<file path="config.mk">
export PLATFORM = ihp-sg13g2
export DESIGN_NAME = cacheline_burst_adapter_flat
export DESIGN_NICKNAME = d
export VERILOG_FILES = /design/src/rtl/cacheline_burst_adapter_if.sv /design/src/rtl/cacheline_burst_adapter.sv /design/src/flat_wrapper.sv
export SDC_FILE = /design/constraint.sdc
export NUM_CORES = 1
export LEC_CHECK = 0
export ABC_AREA = 1
export BUFFER_PORTS_ARGS = -buffer_cell sg13g2_buf_4
export CAP_MARGIN = 5
export CORE_ASPECT_RATIO = 1.5
export CORE_MARGIN = 30
export CORE_UTILIZATION = 57
export CTS_CLUSTER_SIZE = 4
export DETAILED_ROUTE_END_ITERATION = 10
export GPL_TIMING_DRIVEN = 0
export PLACE_DENSITY_LB_ADDON = 0.12
export RECOVER_POWER = 50
export SYNTH_ARGS = -nofsm -noshare
export SYNTH_HDL_FRONTEND = slang
export SYNTH_SLANG_ARGS = --single-unit
export TNS_END_PERCENT = 30
</file>
<file path="constraint.sdc">
create_clock -name clk -period 1.65 [get_ports clk]
set_input_delay 0.0825 -clock clk [delete_from_list [all_inputs] [get_ports clk]]
set_output_delay 0.0825 -clock clk [all_outputs]
set_load 0.1 [all_outputs]
</file>
<file path="src/rtl/cacheline_burst_adapter_if.sv">
// Cache-line / memory-burst signal bundle for cacheline_burst_adapter.
// master = cache + memory side, slave = the adapter itself.
interface cacheline_burst_adapter_if #(
    parameter int s_line = 256,
    parameter int s_beat = 64
);
    logic              line_read;
    logic              line_write;
    logic [31:0]       line_addr;
    logic [s_line-1:0] line_wdata;
    logic [s_line-1:0] line_rdata;
    logic              line_resp;
    logic              burst_read;
    logic              burst_write;
    logic [31:0]       burst_addr;
    logic [s_beat-1:0] burst_wdata;
    logic [s_beat-1:0] burst_rdata;
    logic              burst_resp;

    modport master (
        output line_read, line_write, line_addr, line_wdata,
        output burst_rdata, burst_resp,
        input  line_rdata, line_resp,
        input  burst_read, burst_write, burst_addr, burst_wdata
    );

    modport slave (
        input  line_read, line_write, line_addr, line_wdata,
        input  burst_rdata, burst_resp,
        output line_rdata, line_resp,
        output burst_read, burst_write, burst_addr, burst_wdata
    );
endinterface

</file>
<file path="src/rtl/cacheline_burst_adapter.sv">
// Converts 256-bit cache line fills/write-backs into 4-beat 64-bit bursts.
// All outputs come from registers or registered state only.
module cacheline_burst_adapter #(
    parameter int s_line = 256,
    parameter int s_beat = 64
) (
    input logic                      clk,
    input logic                      rst,
    cacheline_burst_adapter_if.slave bus
);
    localparam int BEATS = s_line / s_beat;
    localparam int BW    = (BEATS > 1) ? $clog2(BEATS) : 1;

    typedef enum logic [1:0] {
        IDLE  = 2'd0,
        READ  = 2'd1,
        WRITE = 2'd2,
        DONE  = 2'd3
    } state_e;

    typedef logic [BEATS-1:0][s_beat-1:0] line_t;

    state_e        state_q, state_d;
    logic [BW-1:0] beat_q, beat_d;
    logic [31:0]   addr_q, addr_d;
    line_t         wdata_q, wdata_d;
    line_t         rdata_q, rdata_d;
    logic          last_beat;

    assign last_beat = (beat_q == BW'(BEATS - 1));

    always_ff @(posedge clk or negedge rst) begin
        if (!rst) begin
            state_q <= IDLE;
            beat_q  <= '0;
            addr_q  <= '0;
            wdata_q <= '0;
            rdata_q <= '0;
        end else begin
            state_q <= state_d;
            beat_q  <= beat_d;
            addr_q  <= addr_d;
            wdata_q <= wdata_d;
            rdata_q <= rdata_d;
        end
    end

    // Write-back takes priority when both requests arrive together.
    always_comb begin
        state_d = state_q;
        case (state_q)
            IDLE: begin
                if (bus.line_write) begin
                    state_d = WRITE;
                end else if (bus.line_read) begin
                    state_d = READ;
                end
            end
            READ, WRITE: begin
                if (bus.burst_resp && last_beat) begin
                    state_d = DONE;
                end
            end
            DONE:    state_d = IDLE;
            default: state_d = IDLE;
        endcase
    end

    always_comb begin
        beat_d  = beat_q;
        addr_d  = addr_q;
        wdata_d = wdata_q;
        rdata_d = rdata_q;
        case (state_q)
            IDLE: begin
                if (bus.line_write || bus.line_read) begin
                    addr_d = {bus.line_addr[31:5], 5'b0};
                    beat_d = '0;
                end
                if (bus.line_write) begin
                    wdata_d = bus.line_wdata;
                end
            end
            READ: begin
                if (bus.burst_resp) begin
                    rdata_d[beat_q] = bus.burst_rdata;
                    beat_d          = beat_q + BW'(1);
                end
            end
            WRITE: begin
                if (bus.burst_resp) begin
                    beat_d = beat_q + BW'(1);
                end
            end
            default: ;
        endcase
    end

    always_comb begin
        bus.burst_read  = (state_q == READ);
        bus.burst_write = (state_q == WRITE);
        bus.line_resp   = (state_q == DONE);
        bus.burst_addr  = addr_q;
        bus.burst_wdata = wdata_q[beat_q];
        bus.line_rdata  = rdata_q;
    end
endmodule
</file>
<file path="src/flat_wrapper.sv">
// flat-port wrapper written by rule: the top's interface ports become plain ports
module cacheline_burst_adapter_flat 
#(
    parameter int s_line = 256,
    parameter int s_beat = 64
)
  (clk, rst, bus_line_read, bus_line_write, bus_line_addr, bus_line_wdata, bus_burst_rdata, bus_burst_resp, bus_line_rdata, bus_line_resp, bus_burst_read, bus_burst_write, bus_burst_addr, bus_burst_wdata);
  cacheline_burst_adapter_if #(.s_line(s_line), .s_beat(s_beat)) bus_i ();
  input logic clk;
  input logic rst;
  input wire logic [$bits(bus_i.line_read)-1:0] bus_line_read;
  input wire logic [$bits(bus_i.line_write)-1:0] bus_line_write;
  input wire logic [$bits(bus_i.line_addr)-1:0] bus_line_addr;
  input wire logic [$bits(bus_i.line_wdata)-1:0] bus_line_wdata;
  input wire logic [$bits(bus_i.burst_rdata)-1:0] bus_burst_rdata;
  input wire logic [$bits(bus_i.burst_resp)-1:0] bus_burst_resp;
  output wire logic [$bits(bus_i.line_rdata)-1:0] bus_line_rdata;
  output wire logic [$bits(bus_i.line_resp)-1:0] bus_line_resp;
  output wire logic [$bits(bus_i.burst_read)-1:0] bus_burst_read;
  output wire logic [$bits(bus_i.burst_write)-1:0] bus_burst_write;
  output wire logic [$bits(bus_i.burst_addr)-1:0] bus_burst_addr;
  output wire logic [$bits(bus_i.burst_wdata)-1:0] bus_burst_wdata;
  assign bus_i.line_read = bus_line_read;
  assign bus_i.line_write = bus_line_write;
  assign bus_i.line_addr = bus_line_addr;
  assign bus_i.line_wdata = bus_line_wdata;
  assign bus_i.burst_rdata = bus_burst_rdata;
  assign bus_i.burst_resp = bus_burst_resp;
  assign bus_line_rdata = bus_i.line_rdata;
  assign bus_line_resp = bus_i.line_resp;
  assign bus_burst_read = bus_i.burst_read;
  assign bus_burst_write = bus_i.burst_write;
  assign bus_burst_addr = bus_i.burst_addr;
  assign bus_burst_wdata = bus_i.burst_wdata;
  cacheline_burst_adapter #(.s_line(s_line), .s_beat(s_beat)) u_core (.clk(clk), .rst(rst), .bus(bus_i));
endmodule
</file>
Word level (Yosys, flattened, before mapping):

Cells that the tools add are included.

* memories: 0
* logic and storage cells: 45
* bits of input ports: 357
* flip-flop bits (word level): 543
* output and inout bits: 355
* ROM bits: 0
* bits in writable memories: 0
* latch bits: 0

* $lt $le $gt $ge: 2
* equal/unequal tests: 8
* divide/modulo/power cells: 0
* bitwise operators: 0
* shifts and indexed selects: 0
* mux-type cells: 12
* reduce and logical (&&, ||, !) cells: 11
* multiply operators: 0
* add/subtract/negate cells: 1

Operator list (number)
* $bwmux 256: 1
* $bmux 64 s2: 1
* $demux 64 s2: 1
* $mux 64: 2
* $mux 2: 5
* $reduce_and 2->1: 4
* $eq 2x2->1 const B: 3
* $ne 2x1->1 const B: 3
* $pmux 2 s3: 1
* $pmux 2 s2: 1
* $lt 2x3->1 const B: 1
* $ne 3x3->1 const B: 1
* $reduce_and 3->1: 1
* $add 2x1->2 const B: 1
* $eq 2x1->1 const B: 1
* $ge 2x1->1 const B: 1
* $logic_and 1x1->1: 2
* $logic_not 2->1: 1
* $reduce_bool 2->1: 1
* $reduce_or 2->1: 1
* $logic_or 1x1->1: 1

Logic depth before layout (Yosys ltp):

Gate-level depths: netlist of run 1.

* depth after elaboration: 5
* mapped depth: 9
* depth with buffers taken out: 6

Worst setup path before layout of run 1:

OpenSTA, ideal clock, no wires.

* path type: reg-to-output
* start point: reg u_core.beat_q[0]
* end point: out bus_burst_wdata[47]
* stages on the path, launching flop included: 7
* buffers on the path: 3
* data required time: 1567 ps
* path slack: 193 ps
* arrival time: 1374 ps
* cell sequence: dfrbpq_1 -> buf_2 -> nor2b_1 -> buf_2 -> buf_2 -> nand2_1 -> nand4_1

* word-level cells in the longest chain between the ends: 2

RTL lines
* start, declared: line cacheline_burst_adapter.sv:24 `logic [BW-1:0] beat_q, beat_d;`
* start signal, assigned: line cacheline_burst_adapter.sv:41 `beat_q <= beat_d;`
* $bmux 64 s2: line cacheline_burst_adapter.sv:104 `bus.burst_wdata = wdata_q[beat_q];`
* $mux 64 (implied by the code): line cacheline_burst_adapter.sv:104
* end, declared: line flat_wrapper.sv:22 `output wire logic [$bits(bus_i.burst_wdata)-1:0] bus_burst_wdata;`

Every way passes these cells. The select of a mux whose other input is x is not followed.

Worst setup path in the final report of run 1:

* start point: reg u_core.state_q[0]
* end point: reg u_core.wdata_q[81] (netlist bit)

* word-level cells in the longest chain between the ends: 2

RTL lines
* start, declared: line cacheline_burst_adapter.sv:23 `state_e state_q, state_d;`
* start signal, assigned: line cacheline_burst_adapter.sv:40 `state_q <= state_d;`
* $logic_not 2->1: line cacheline_burst_adapter.sv:74 `case (state_q)`
* $reduce_and 2->1 (no source line)
* end signal, assigned: line cacheline_burst_adapter.sv:43 `wdata_q <= wdata_d;`
* end, declared: line cacheline_burst_adapter.sv:26 `line_t wdata_q, wdata_d;`

Every way passes these cells.
A chain may end at the register's enable or synchronous reset.

==> results of run 1 <==
## power breakdown
part           switching [mW]  internal [mW]  total (mW)
clock                    6.55           17.0        23.5
sequential               3.60           26.6        30.2
combinational            25.6           12.6        38.3
## final cells by class
class                           count  area share
Sequential cell                   543       0.376
Timing Repair Buffer             1260       0.260
Inverter                           73     0.00582
Multi-Input combinational cell   1027       0.186
Clock inverter                      1   0.0000770
Buffer                            124      0.0481
Tie cell                            5    0.000513
Clock buffer                      193       0.124
## cell usage in the layout, fill, tap and decap left out, drive strengths merged, types with 5 or more instances in the layout
cell type    netlist  layout
o21ai             64      64
a22oi            126     126
nor2             197     197
inv               73      74
mux2             283     283
dlygate4sd3        0     349
a21oi            193     193
nand2            150     150
nand3              5       5
dfrbpq           543     543
buf              125    1228
tielo              1       5
## metal layers
layer / up-vias / GRT usage / part of all wire
Metal4: 62 / 0.0251 / 0.10
Metal2: 12200 / 0.470 / 0.46
Metal5: - / 0.00146 / 0.0031
Metal1: 9488 / - / -
Metal3: 1923 / 0.303 / 0.43
## worst max-delay path, stage by stage, from the launching register on
cell and delay, ps:
dfrbpq_1 210, buf_16 100, nor2_2 70, nand2_2 50, buf_4 150, buf_16 110
buf_4 210, buf_16 130, buf_1 260, mux2_1 260
## registers in the layout, indices dropped and copies added (netlist names)
register and cells:
u_core.wdata_q 256, u_core.state_q 2, u_core.bus.burst_addr 27, u_core.beat_q 2, u_core.bus.line_rdata 256
## how the worst min path moves through the flow
stage,from,end,slack [ps],cells after the start
after floorplan,rst,u_core.beat_q[0],180,0
after global placement,bus_line_wdata[149],u_core.wdata_q[149],280,2
after detailed placement,bus_line_wdata[27],u_core.wdata_q[27],280,2
after CTS,bus_line_read,u_core.state_q[0],50,7
after global routing,bus_line_read,u_core.state_q[1],200,7
final,bus_line_read,u_core.state_q[1],240,7
## cell families after synthesis
| kind of cell | Yosys count |
|---|---|
| AOI/OAI and AO/OA | 383 |
| xor gates and xnor gates | 2 |
| buffers and inverters | 198 |
| DFF | 543 |
| muxes | 283 |
| other | 1 |
| and+or+nand+nor | 359 |
## cells in the mapped netlist
master      n
dfrbpq_1  543
mux2_1    283
nor2_2    171
a21oi_2   168
nand2_1   148
a22oi_1   126
inv_1      71
o21ai_1    64
buf_16     48
nor2_1     26
a21oi_1    25
buf_1      22
buf_8      22
buf_4      21
buf_2      12
nand3_1     5
nor2b_2     3
nand2_2     2
nand4_1     2
inv_2       1
inv_8       1
nor2b_1     1
nor3_1      1
tielo       1
xnor2_1     1
xor2_1      1
## stage by stage
step                      std cells  TNS [ps]  setup slack (ps)
after floorplan                1773         0               193
after global placement         2474  -1004460             -2230
after detailed placement       2683   -114000              -529
after CTS                      3227         0            0.0293
after global routing           3226     -2520             -79.6
final                          3226     -47.5             -24.1
## repair_timing
item / CTS / global route
hold buffers: 349 / 0
resized for setup: 161 / 93
setup buffers: 1 / 0
pin swaps: 2 / 16
setup endpoints to repair: 435 / 325
endpoints found under the hold margin: 542 / 0
==> results.ini, run 1 <==
[run_status]
status = complete, but fails checks
violations = max-fanout violations, negative setup slack

[drt]
wl_metal3_mm = 79.7
drt_iter0_drc = 2725
wl_metal2_mm = 85.4
ant_nets = 0
wl_per_cell_um = 57.3
drc = 0
dr_wl_metal4_mm = 19.1
viasPerCell = 7.34
finalWirelength_mm = 185
vias = 23700
dr.pass1.iters = 5

[final_layout]
multi_input_area_mm2 = 0.0131
num_antenna_cells = 0
drive_gt1_frac = 0.445
fin_area_mm2 = 0.0707
seqCellArea_mm2 = 0.0266
finalNetCount = 3576
synthToLayoutAreaGrowth_pct = 63.2
fill_cells = 1260
finish.utilization = 0.936

[timing]
fin_ws_ps = -24.1
slew_headroom = 0.798
worst_slew_pin_slew_ps = 506
slew_violations = 0
holdWs_ps = 237
min_period_over_period = 1.01
drv_fanout = 1
finClkSkew_ps = 14.0
finalHoldViolations = 0
rsz0062_at_grt = yes
period_minus_slack_ps = 1670
max_freq_mhz = 597
setup_viol = 3

[global_route]
grt_max_degree = 17
antenna_found_initial = 0
grt_pass1_wl_mm = 239
grt_pass1_vias = 23300
grt_usage = 0.195
overflow = 0

[pwr]
vdd_drop_max_uv = 23600
leakagePower_nw = 1410
p_per_area_mw_per_mm2 = 1300
total_power_mw = 92.0

[run]
max_cap_viol_count = 0

[critical_path]
worstPathRequired_ps = 1910
crit_type = flip-flop to flip-flop
r2r_slack_ps = -20
r2r_end = u_core.wdata_q[81]
start_kind = flip-flop
reg2reg_depth = 9
worstSetupStartpoint = u_core.state_q[0]
timing.rr.start = u_core.state_q[0]
worstPathMaxFanout = 8
critPathArrivalTime_ps = 1930
critPathCaptureType = flip-flop
endpoint = u_core.wdata_q[81]

[synth]
synthCells = 1769
synthMuxAreaShare = 0.118
yosys-top-cells-area = dfrbpq_1 (61%), mux2_1 (12%), a21oi_2 (5.6%)
yosys_register_bits = 543
synth-xor-area-share = 0.000670
synth_comb_area_leader = multiplexers
yosysWarningCount = 1
seq_area_frac_synth = 0.614
yosys.area_share.simple = 0.0754
syn_area_per_cell_um2 = 24.5
synth-compound-area-share = 0.106
ys_types = 26
netlist.area_leader.share = 0.614
syn-cell-area_mm2 = 0.0433
synth_top_area_cell = dfrbpq_1

[clock_tree]
htree_num_levels = 5
cts_tree = built
cts_buffers = 185
clock_path_buffers = 4
insertion_delay_ps = 390
clock-root-buffer = buf_16
clk_pin_slew_ps = 20
clock-sinks = 543

[floorplan]
core_mm2 = 0.0756
dieArea_mm2 = 0.113
die_h_um = 398
rows = 89
pin_count = 712
die_x_um = 285
initial_core_util = 0.573
tap_cells = 0

[place]
placedInstanceArea_mm2 = 0.0551
place_congestion = 0.633
numPortBuffers = 701
dp_hpwl_mm = 102

[hold_path]
hp-class = input port to flip-flop

No activity file was read; power rests on OpenSTA's default activity.
==> run 2, diff against run 1 <==
--- a/config.mk
+++ b/config.mk
@@ -11,9 +11,11 @@
 export CORE_ASPECT_RATIO = 1.5
 export CORE_MARGIN = 30
 export CORE_UTILIZATION = 57
+export CTS_BUF_LIST = sg13g2_buf_16
 export CTS_CLUSTER_SIZE = 4
 export DETAILED_ROUTE_END_ITERATION = 10
 export GPL_TIMING_DRIVEN = 0
+export MAX_ROUTING_LAYER = Metal4
 export PLACE_DENSITY_LB_ADDON = 0.12
 export RECOVER_POWER = 50
 export SYNTH_ARGS = -nofsm -noshare
==> run 2 against run 1 <==
Fmax fell by 0.82%. Largest cell class unchanged. Combinational power about the same. Largest power group unchanged. The flow still finishes with violations (max-fanout violations, negative setup slack). Setup slack lost 14 ps. Sequential share of layout area increased by 0.12 points. Cell count hardly changed. Wire length is 0.26% higher. Critical path type unchanged. Power decreased by 0.11%.
==> results.ini, run 2 (synthesis results as in run 1) <==
[run_status]
status = complete, but fails checks
violations = max-fanout violations, negative setup slack

[final_layout]
multi_input_area_mm2 = 0.0131  ; about the same
layout.cells.most_common_list = buf_4 (627), dfrbpq_1 (541), dlygate4sd3_1 (349)
num_antenna_cells = 0  ; unchanged
final_common_cell = buf_4
synthToLayoutAreaGrowth_pct = 62.7
finalNetCount = 3578  ; +0.056%
seqCellArea_mm2 = 0.0266  ; unchanged
fill_cells = 1258  ; -0.16%
fin_area_mm2 = 0.0705  ; -0.31%
drive_gt1_frac = 0.435  ; -0.00988

[timing]
worst_slew_pin_slew_ps = 517  ; +11.9 ps
setup_viol = 22  ; +19
slew_violations = 0  ; unchanged
fin_ws_ps = -37.9  ; -13.9 ps
slew_headroom = 0.794  ; -0.00475
max_freq_mhz = 592  ; -0.82%
min_period_over_period = 1.02  ; +0.00840
finClkSkew_ps = 15.0  ; +1.08 ps
rsz0062_at_grt = yes
finalHoldViolations = 0  ; unchanged
drv_fanout = 1  ; unchanged
period_minus_slack_ps = 1690  ; +13.9 ps

[global_route]
grt_usage = 0.270  ; +0.0742
antenna_found_initial = 0  ; unchanged
overflow = 0  ; unchanged
grt_pass1_wl_mm = 241  ; +0.99%
grt_pass1_vias = 23500  ; +0.61%
grt_max_degree = 17  ; unchanged

[place]
dp_hpwl_mm = 102  ; unchanged
placedInstanceArea_mm2 = 0.0551  ; unchanged
place_congestion = 0.798  ; +26%
numPortBuffers = 701  ; unchanged
post-place-ws_ps = -529  ; unchanged

[drt]
dr.pass1.iters = 5  ; unchanged
finalWirelength_mm = 185  ; +0.26%
ant_nets = 0  ; unchanged
drt_iter0_drc = 2913  ; +6.9%
dr_wl_metal4_mm = 17.8  ; -6.9%
wl_per_cell_um = 57.4  ; +0.20%
wl_metal3_mm = 80.5  ; +0.93%
viasPerCell = 7.51  ; +2.2%
drc = 0  ; unchanged
vias = 24200  ; +2.3%
wl_metal2_mm = 87.0  ; +1.9%

[floorplan]
initial_core_util = 0.573  ; unchanged
pin_count = 712  ; unchanged
dieArea_mm2 = 0.113  ; unchanged
core_mm2 = 0.0756  ; unchanged
tap_cells = 0  ; unchanged
rows = 89  ; unchanged
die_h_um = 398  ; unchanged
die_x_um = 285  ; unchanged

[pwr]
pwr-share-clk = 0.256  ; about the same
vdd_drop_max_uv = 19800  ; -16%
p_seq_frac = 0.328  ; about the same
leakagePower_nw = 1420  ; +0.68%
p_per_area_mw_per_mm2 = 1300  ; +0.19%
p_int_mw = 56.0  ; -0.38%
switching_share = 0.391  ; +0.00162
p_comb_frac = 0.415  ; about the same
switchingPower_mw = 35.9  ; +0.30%

[critical_path]
critPathArrivalTime_ps = 1940  ; about the same
worstPathRequired_ps = 1900  ; about the same
critPathCaptureType = flip-flop
slowest_stage = buf_1
cp_common_cell = buf_16
worst_path_dominant_cell_family = buffers and inverters
worstPathMaxFanout = 8  ; unchanged
crit_type = flip-flop to flip-flop
start_kind = flip-flop
worstPathCellList = buf_16 > nor2_2 > nand2_2 > buf_4 > buf_16 > buf_4 > buf_16 > buf_1 > mux2_1
cpPeakStageDelay_ps = 290  ; +30 ps
crit_buf_inv = 6  ; unchanged

[hold_path]
hp-class = input port to flip-flop

[clock_tree]
clock-root-buffer = buf_16
clock-sinks = 543  ; unchanged
cts_buffers = 185  ; unchanged
insertion_delay_ps = 390  ; about the same
htree_num_levels = 5  ; unchanged
clk_pin_slew_ps = 20  ; about the same
clock_path_buffers = 4  ; unchanged
cts_tree = built

[run]
max_cap_viol_count = 0  ; unchanged

==> run 2: cell count changes in the layout (fill, tap and decap cells not counted) <==
cell,before,now
buf_1,161,192
buf_2,60,59
buf_4,653,627
buf_8,111,109
nand2_1,130,132
nand2_2,20,18
==> run 2: final cells by class <==
class | instances | share of cell area
multi-input cells | 1027 | 0.186
clock inverters | 1 | 0.0000772
tie cells | 5 | 0.000515
inverters | 73 | 0.00584
clock buffers | 193 | 0.124
repair buffers | 1262 | 0.258
plain buffers | 124 | 0.0478
flip-flops and latches | 543 | 0.377
==> run 2: final timing paths <==
| check | from | end | slack, ps | depth (start not counted) |
|---|---|---|---|---|
| max | u_core.state_q[0] | u_core.wdata_q[46] | -40 | 9 |
| min | bus_line_read | u_core.state_q[1] | 180 | 7 |
| max reg2reg | u_core.state_q[0] | u_core.wdata_q[46] | -40 | 9 |
| min reg2reg | u_core.bus.line_rdata[248] | u_core.bus.line_rdata[248] | 300 | 2 |
| max in group asynchronous | rst | u_core.wdata_q[20] | 120 | 6 |
| min in group asynchronous | rst | u_core.wdata_q[40] | 360 | 3 |
==> run 2: through the flow <==
stage / std cells / total power, mW / hold WS [ps] / utilization / TNS, ps
6_report: 3228 / 91.9 / 182 / 0.933 / -362
5_1_grt: 3228 / 93.1 / 198 / 0.933 / -2530
4_1_cts: 3227 / 88.1 / 53.0 / 0.932 / 0
3_5_place_dp: 2683 / 62.7 / 278 / 0.729 / -114000
3_3_place_gp: 2474 / 61.7 / 277 / 0.709 / -1004460
2_1_floorplan: 1773 / 52.3 / 180 / - / 0
==> run 2: power groups by stage <==
| stage | sequential (mW) | combinational (mW) | clock [mW] |
|---|---|---|---|
| after floorplan | 39.3 | 13.1 | 0 |
| after global placement | 29.1 | 32.6 | 0 |
| after detailed placement | 29.1 | 33.6 | 0 |
| after CTS | 29.3 | 36.1 | 22.8 |
| after global routing | 30.4 | 38.9 | 23.8 |
| final | 30.2 | 38.1 | 23.6 |
==> run 2: repair_timing <==
action                     CTS  global route
setup endpoints to repair  435           338
hold endpoints to repair   542             0
pin swaps                    2            12
resized for setup          161            78
setup buffers                1             2
hold buffers               349             0
==> run 2: per-layer routing <==
metal	GRT usage	up-vias	share of wire
Metal1	-	9485	-
Metal2	0.479	12700	0.47
Metal3	0.305	2083	0.43
Metal4	0.0159	0	0.096
Metal5	-	-	0
==> run 2: worst register-to-register path: cells and delay by family, from the launching register on <==
| family | cells | stage delay, ps |
|---|---|---|
| flip-flops | 1 | 210 |
| AND/OR/NAND/NOR | 2 | 110 |
| buffers and inverters | 6 | 990 |
| multiplexers | 1 | 250 |
==> run 3, diff against run 2 <==
--- a/config.mk
+++ b/config.mk
@@ -16,7 +16,7 @@
 export DETAILED_ROUTE_END_ITERATION = 10
 export GPL_TIMING_DRIVEN = 0
 export MAX_ROUTING_LAYER = Metal4
-export PLACE_DENSITY_LB_ADDON = 0.12
+export PLACE_DENSITY = 0.88
 export RECOVER_POWER = 50
 export SYNTH_ARGS = -nofsm -noshare
 export SYNTH_HDL_FRONTEND = slang
==> run 3 against run 2 <==
The run still ends with max-fanout violations, negative setup slack unresolved. Critical endpoint is now u_core.wdata_q[36]. Sequential share of layout area increased by 0.42 points. Setup slack got worse by 140 ps. Clock skew rose by 1.8 ps. Worst hold slack lost 120 ps. Clock power increased by 2%.
==> results.ini, run 3 (synthesis results as in run 1) <==
[run_status]
status = complete, but fails checks
violations = max-fanout violations, negative setup slack

[critical_path]
worstPathCellList = buf_1 > buf_1 > buf_1 > buf_1 > buf_1 > buf_1 > buf_1
critPathCaptureType = asynchronous set/reset pin
critPathArrivalTime_ps = 2020  ; +80 ps
worstPathMaxFanout = 8  ; unchanged
cp_common_cell = buf_1
crit_type = input port to asynchronous set/reset pin
slowest_stage = buf_1
cpPeakStageDelay_ps = 330  ; +40 ps
worst_path_dominant_cell_family = buffers and inverters
start_kind = input port
crit_buf_inv = 7  ; +1
worstPathRequired_ps = 1840  ; -60 ps

[clock_tree]
cts_buffers = 185  ; unchanged
clock-root-buffer = buf_16
clk_pin_slew_ps = 20  ; about the same
insertion_delay_ps = 410  ; +20 ps
cts_tree = built
clock_path_buffers = 4  ; unchanged
clock-sinks = 543  ; unchanged
htree_num_levels = 5  ; unchanged

[drt]
dr.pass1.iters = 7  ; +2
wl_per_cell_um = 68.3  ; +19%
vias = 26800  ; +11%
viasPerCell = 8.24  ; +9.7%
ant_nets = 0  ; unchanged
drt_iter0_drc = 4198  ; +44%
finalWirelength_mm = 223  ; +20%
drc = 0  ; unchanged

[final_layout]
final_common_cell = dfrbpq_1
finalNetCount = 3609  ; +0.87%
fin_area_mm2 = 0.0697  ; -1.1%
num_antenna_cells = 0  ; unchanged
drive_gt1_frac = 0.371  ; -0.0640
layout.cells.most_common_list = dfrbpq_1 (541), buf_1 (443), buf_4 (400)
multi_input_area_mm2 = 0.0132  ; +0.64%
fill_cells = 1280  ; +1.7%
finish.utilization = 0.923  ; -0.0102
fin_cells = 3259  ; +0.96%
seqCellArea_mm2 = 0.0266  ; unchanged
synthToLayoutAreaGrowth_pct = 60.9

[timing]
fin_ws_ps = -182  ; -145 ps
finClkSkew_ps = 16.9  ; +1.83 ps
worst_slew_pin_slew_ps = 544  ; +26.1 ps
min_period_over_period = 1.11  ; +0.0876
max_freq_mhz = 546  ; -7.9%
period_minus_slack_ps = 1830  ; +145 ps
tns_ps = -2040  ; -1680 ps
rsz0062_at_grt = yes
slew_violations = 0  ; unchanged
slew_headroom = 0.783  ; -0.0104
drv_fanout = 1  ; unchanged
setup_viol = 36  ; +64%
finalHoldViolations = 0  ; unchanged

[place]
placedInstanceArea_mm2 = 0.0551  ; about the same
dp_hpwl_mm = 110  ; +7.3%
place_congestion = 0.824  ; +3.2%
dp.cells = 2684  ; +0.037%
numPortBuffers = 701  ; unchanged
post-place-ws_ps = -481  ; +48.1 ps

[pwr]
p_seq_frac = 0.328  ; about the same
p_per_area_mw_per_mm2 = 1340  ; +2.8%
p_comb_frac = 0.414  ; about the same
vdd_drop_max_uv = 34300  ; +74%
switching_share = 0.415  ; +0.0240
p_int_mw = 54.7  ; -2.3%
leakagePower_nw = 1450  ; +2.5%
pwr-share-clk = 0.258  ; +0.002
switchingPower_mw = 38.7  ; +7.9%

[global_route]
grt_usage = 0.310  ; +0.0401
grt_pass1_vias = 24500  ; +4.4%
grt_pass1_wl_mm = 271  ; +12%
grt_max_degree = 17  ; unchanged
antenna_found_initial = 0  ; unchanged
overflow = 0  ; unchanged

[floorplan]
die_h_um = 398  ; unchanged
rows = 89  ; unchanged
tap_cells = 0  ; unchanged
dieArea_mm2 = 0.113  ; unchanged
core_mm2 = 0.0756  ; unchanged
pin_count = 712  ; unchanged
initial_core_util = 0.573  ; unchanged
die_x_um = 285  ; unchanged

[hold_path]
hp-class = input port to flip-flop

[run]
max_cap_viol_count = 0  ; unchanged

[run 3: worst paths after layout]
check / startpoint / endpoint / slack, ps / depth (start not counted)
worst max-delay path: rst / u_core.wdata_q[36] / -180 / 7
worst min-delay path: bus_burst_rdata[46] / u_core.bus.line_rdata[110] / 60 / 3
worst max register to register: u_core.state_q[0] / u_core.bus.line_rdata[217] / -60 / 10
worst min register to register: u_core.bus.line_rdata[253] / u_core.bus.line_rdata[253] / 310 / 2
max in group clk: u_core.beat_q[0] / bus_burst_wdata[19] / -100 / 9
min in group asynchronous: rst / u_core.bus.line_rdata[8] / 460 / 3
[run 3: worst min-delay path: stages]
cell and delay (ps):
buf_4 60, inv_1 160, a21oi_2 110
[run 3: repair_timing]
action	in CTS	in global routing
endpoints found under the setup margin	450	353
hold buffers	348	0
pin swaps	8	40
gates resized for setup	186	141
gates cloned	0	0
setup buffers	2	33
endpoints found under the hold margin	528	0
[run 3: area by class of cell]
class	instances	share of cell area
Clock inverter	1	0.0000781
Multi-Input combinational cell	1027	0.189
Timing Repair Buffer	1294	0.245
Clock buffer	193	0.126
Sequential cell	543	0.382
Tie cell	5	0.000520
Inverter	73	0.00604
Buffer	123	0.0522
[run 3: per-layer routing]
metal   share of wire  GRT usage  vias to the layer above  wire length (um)
Metal1              -          -                     9536                 -
Metal2           0.41      0.539                    13700             91200
Metal3           0.43      0.351                     3581             96100
Metal4           0.16     0.0289                        0             35200
Metal5              0          -                        -                 0
[run 3: stage by stage]
stage                     power [mW]  hold WS, ps
after detailed placement        63.0          278
after global routing            94.0        -3.22
after floorplan                 52.3          180
final                           93.4         64.9
after global placement          61.8          277
after CTS                       89.4        0.757
[run 3: power by group through the flow]
| stage | sequential (mW) | combinational [mW] | clock, mW |
|---|---|---|---|
| final | 30.7 | 38.7 | 24.1 |
| after global routing | 30.8 | 39.0 | 24.3 |
| after CTS | 29.6 | 36.9 | 23.0 |
| after detailed placement | 29.2 | 33.8 | 0 |
| after global placement | 29.1 | 32.7 | 0 |
| after floorplan | 39.3 | 13.1 | 0 |
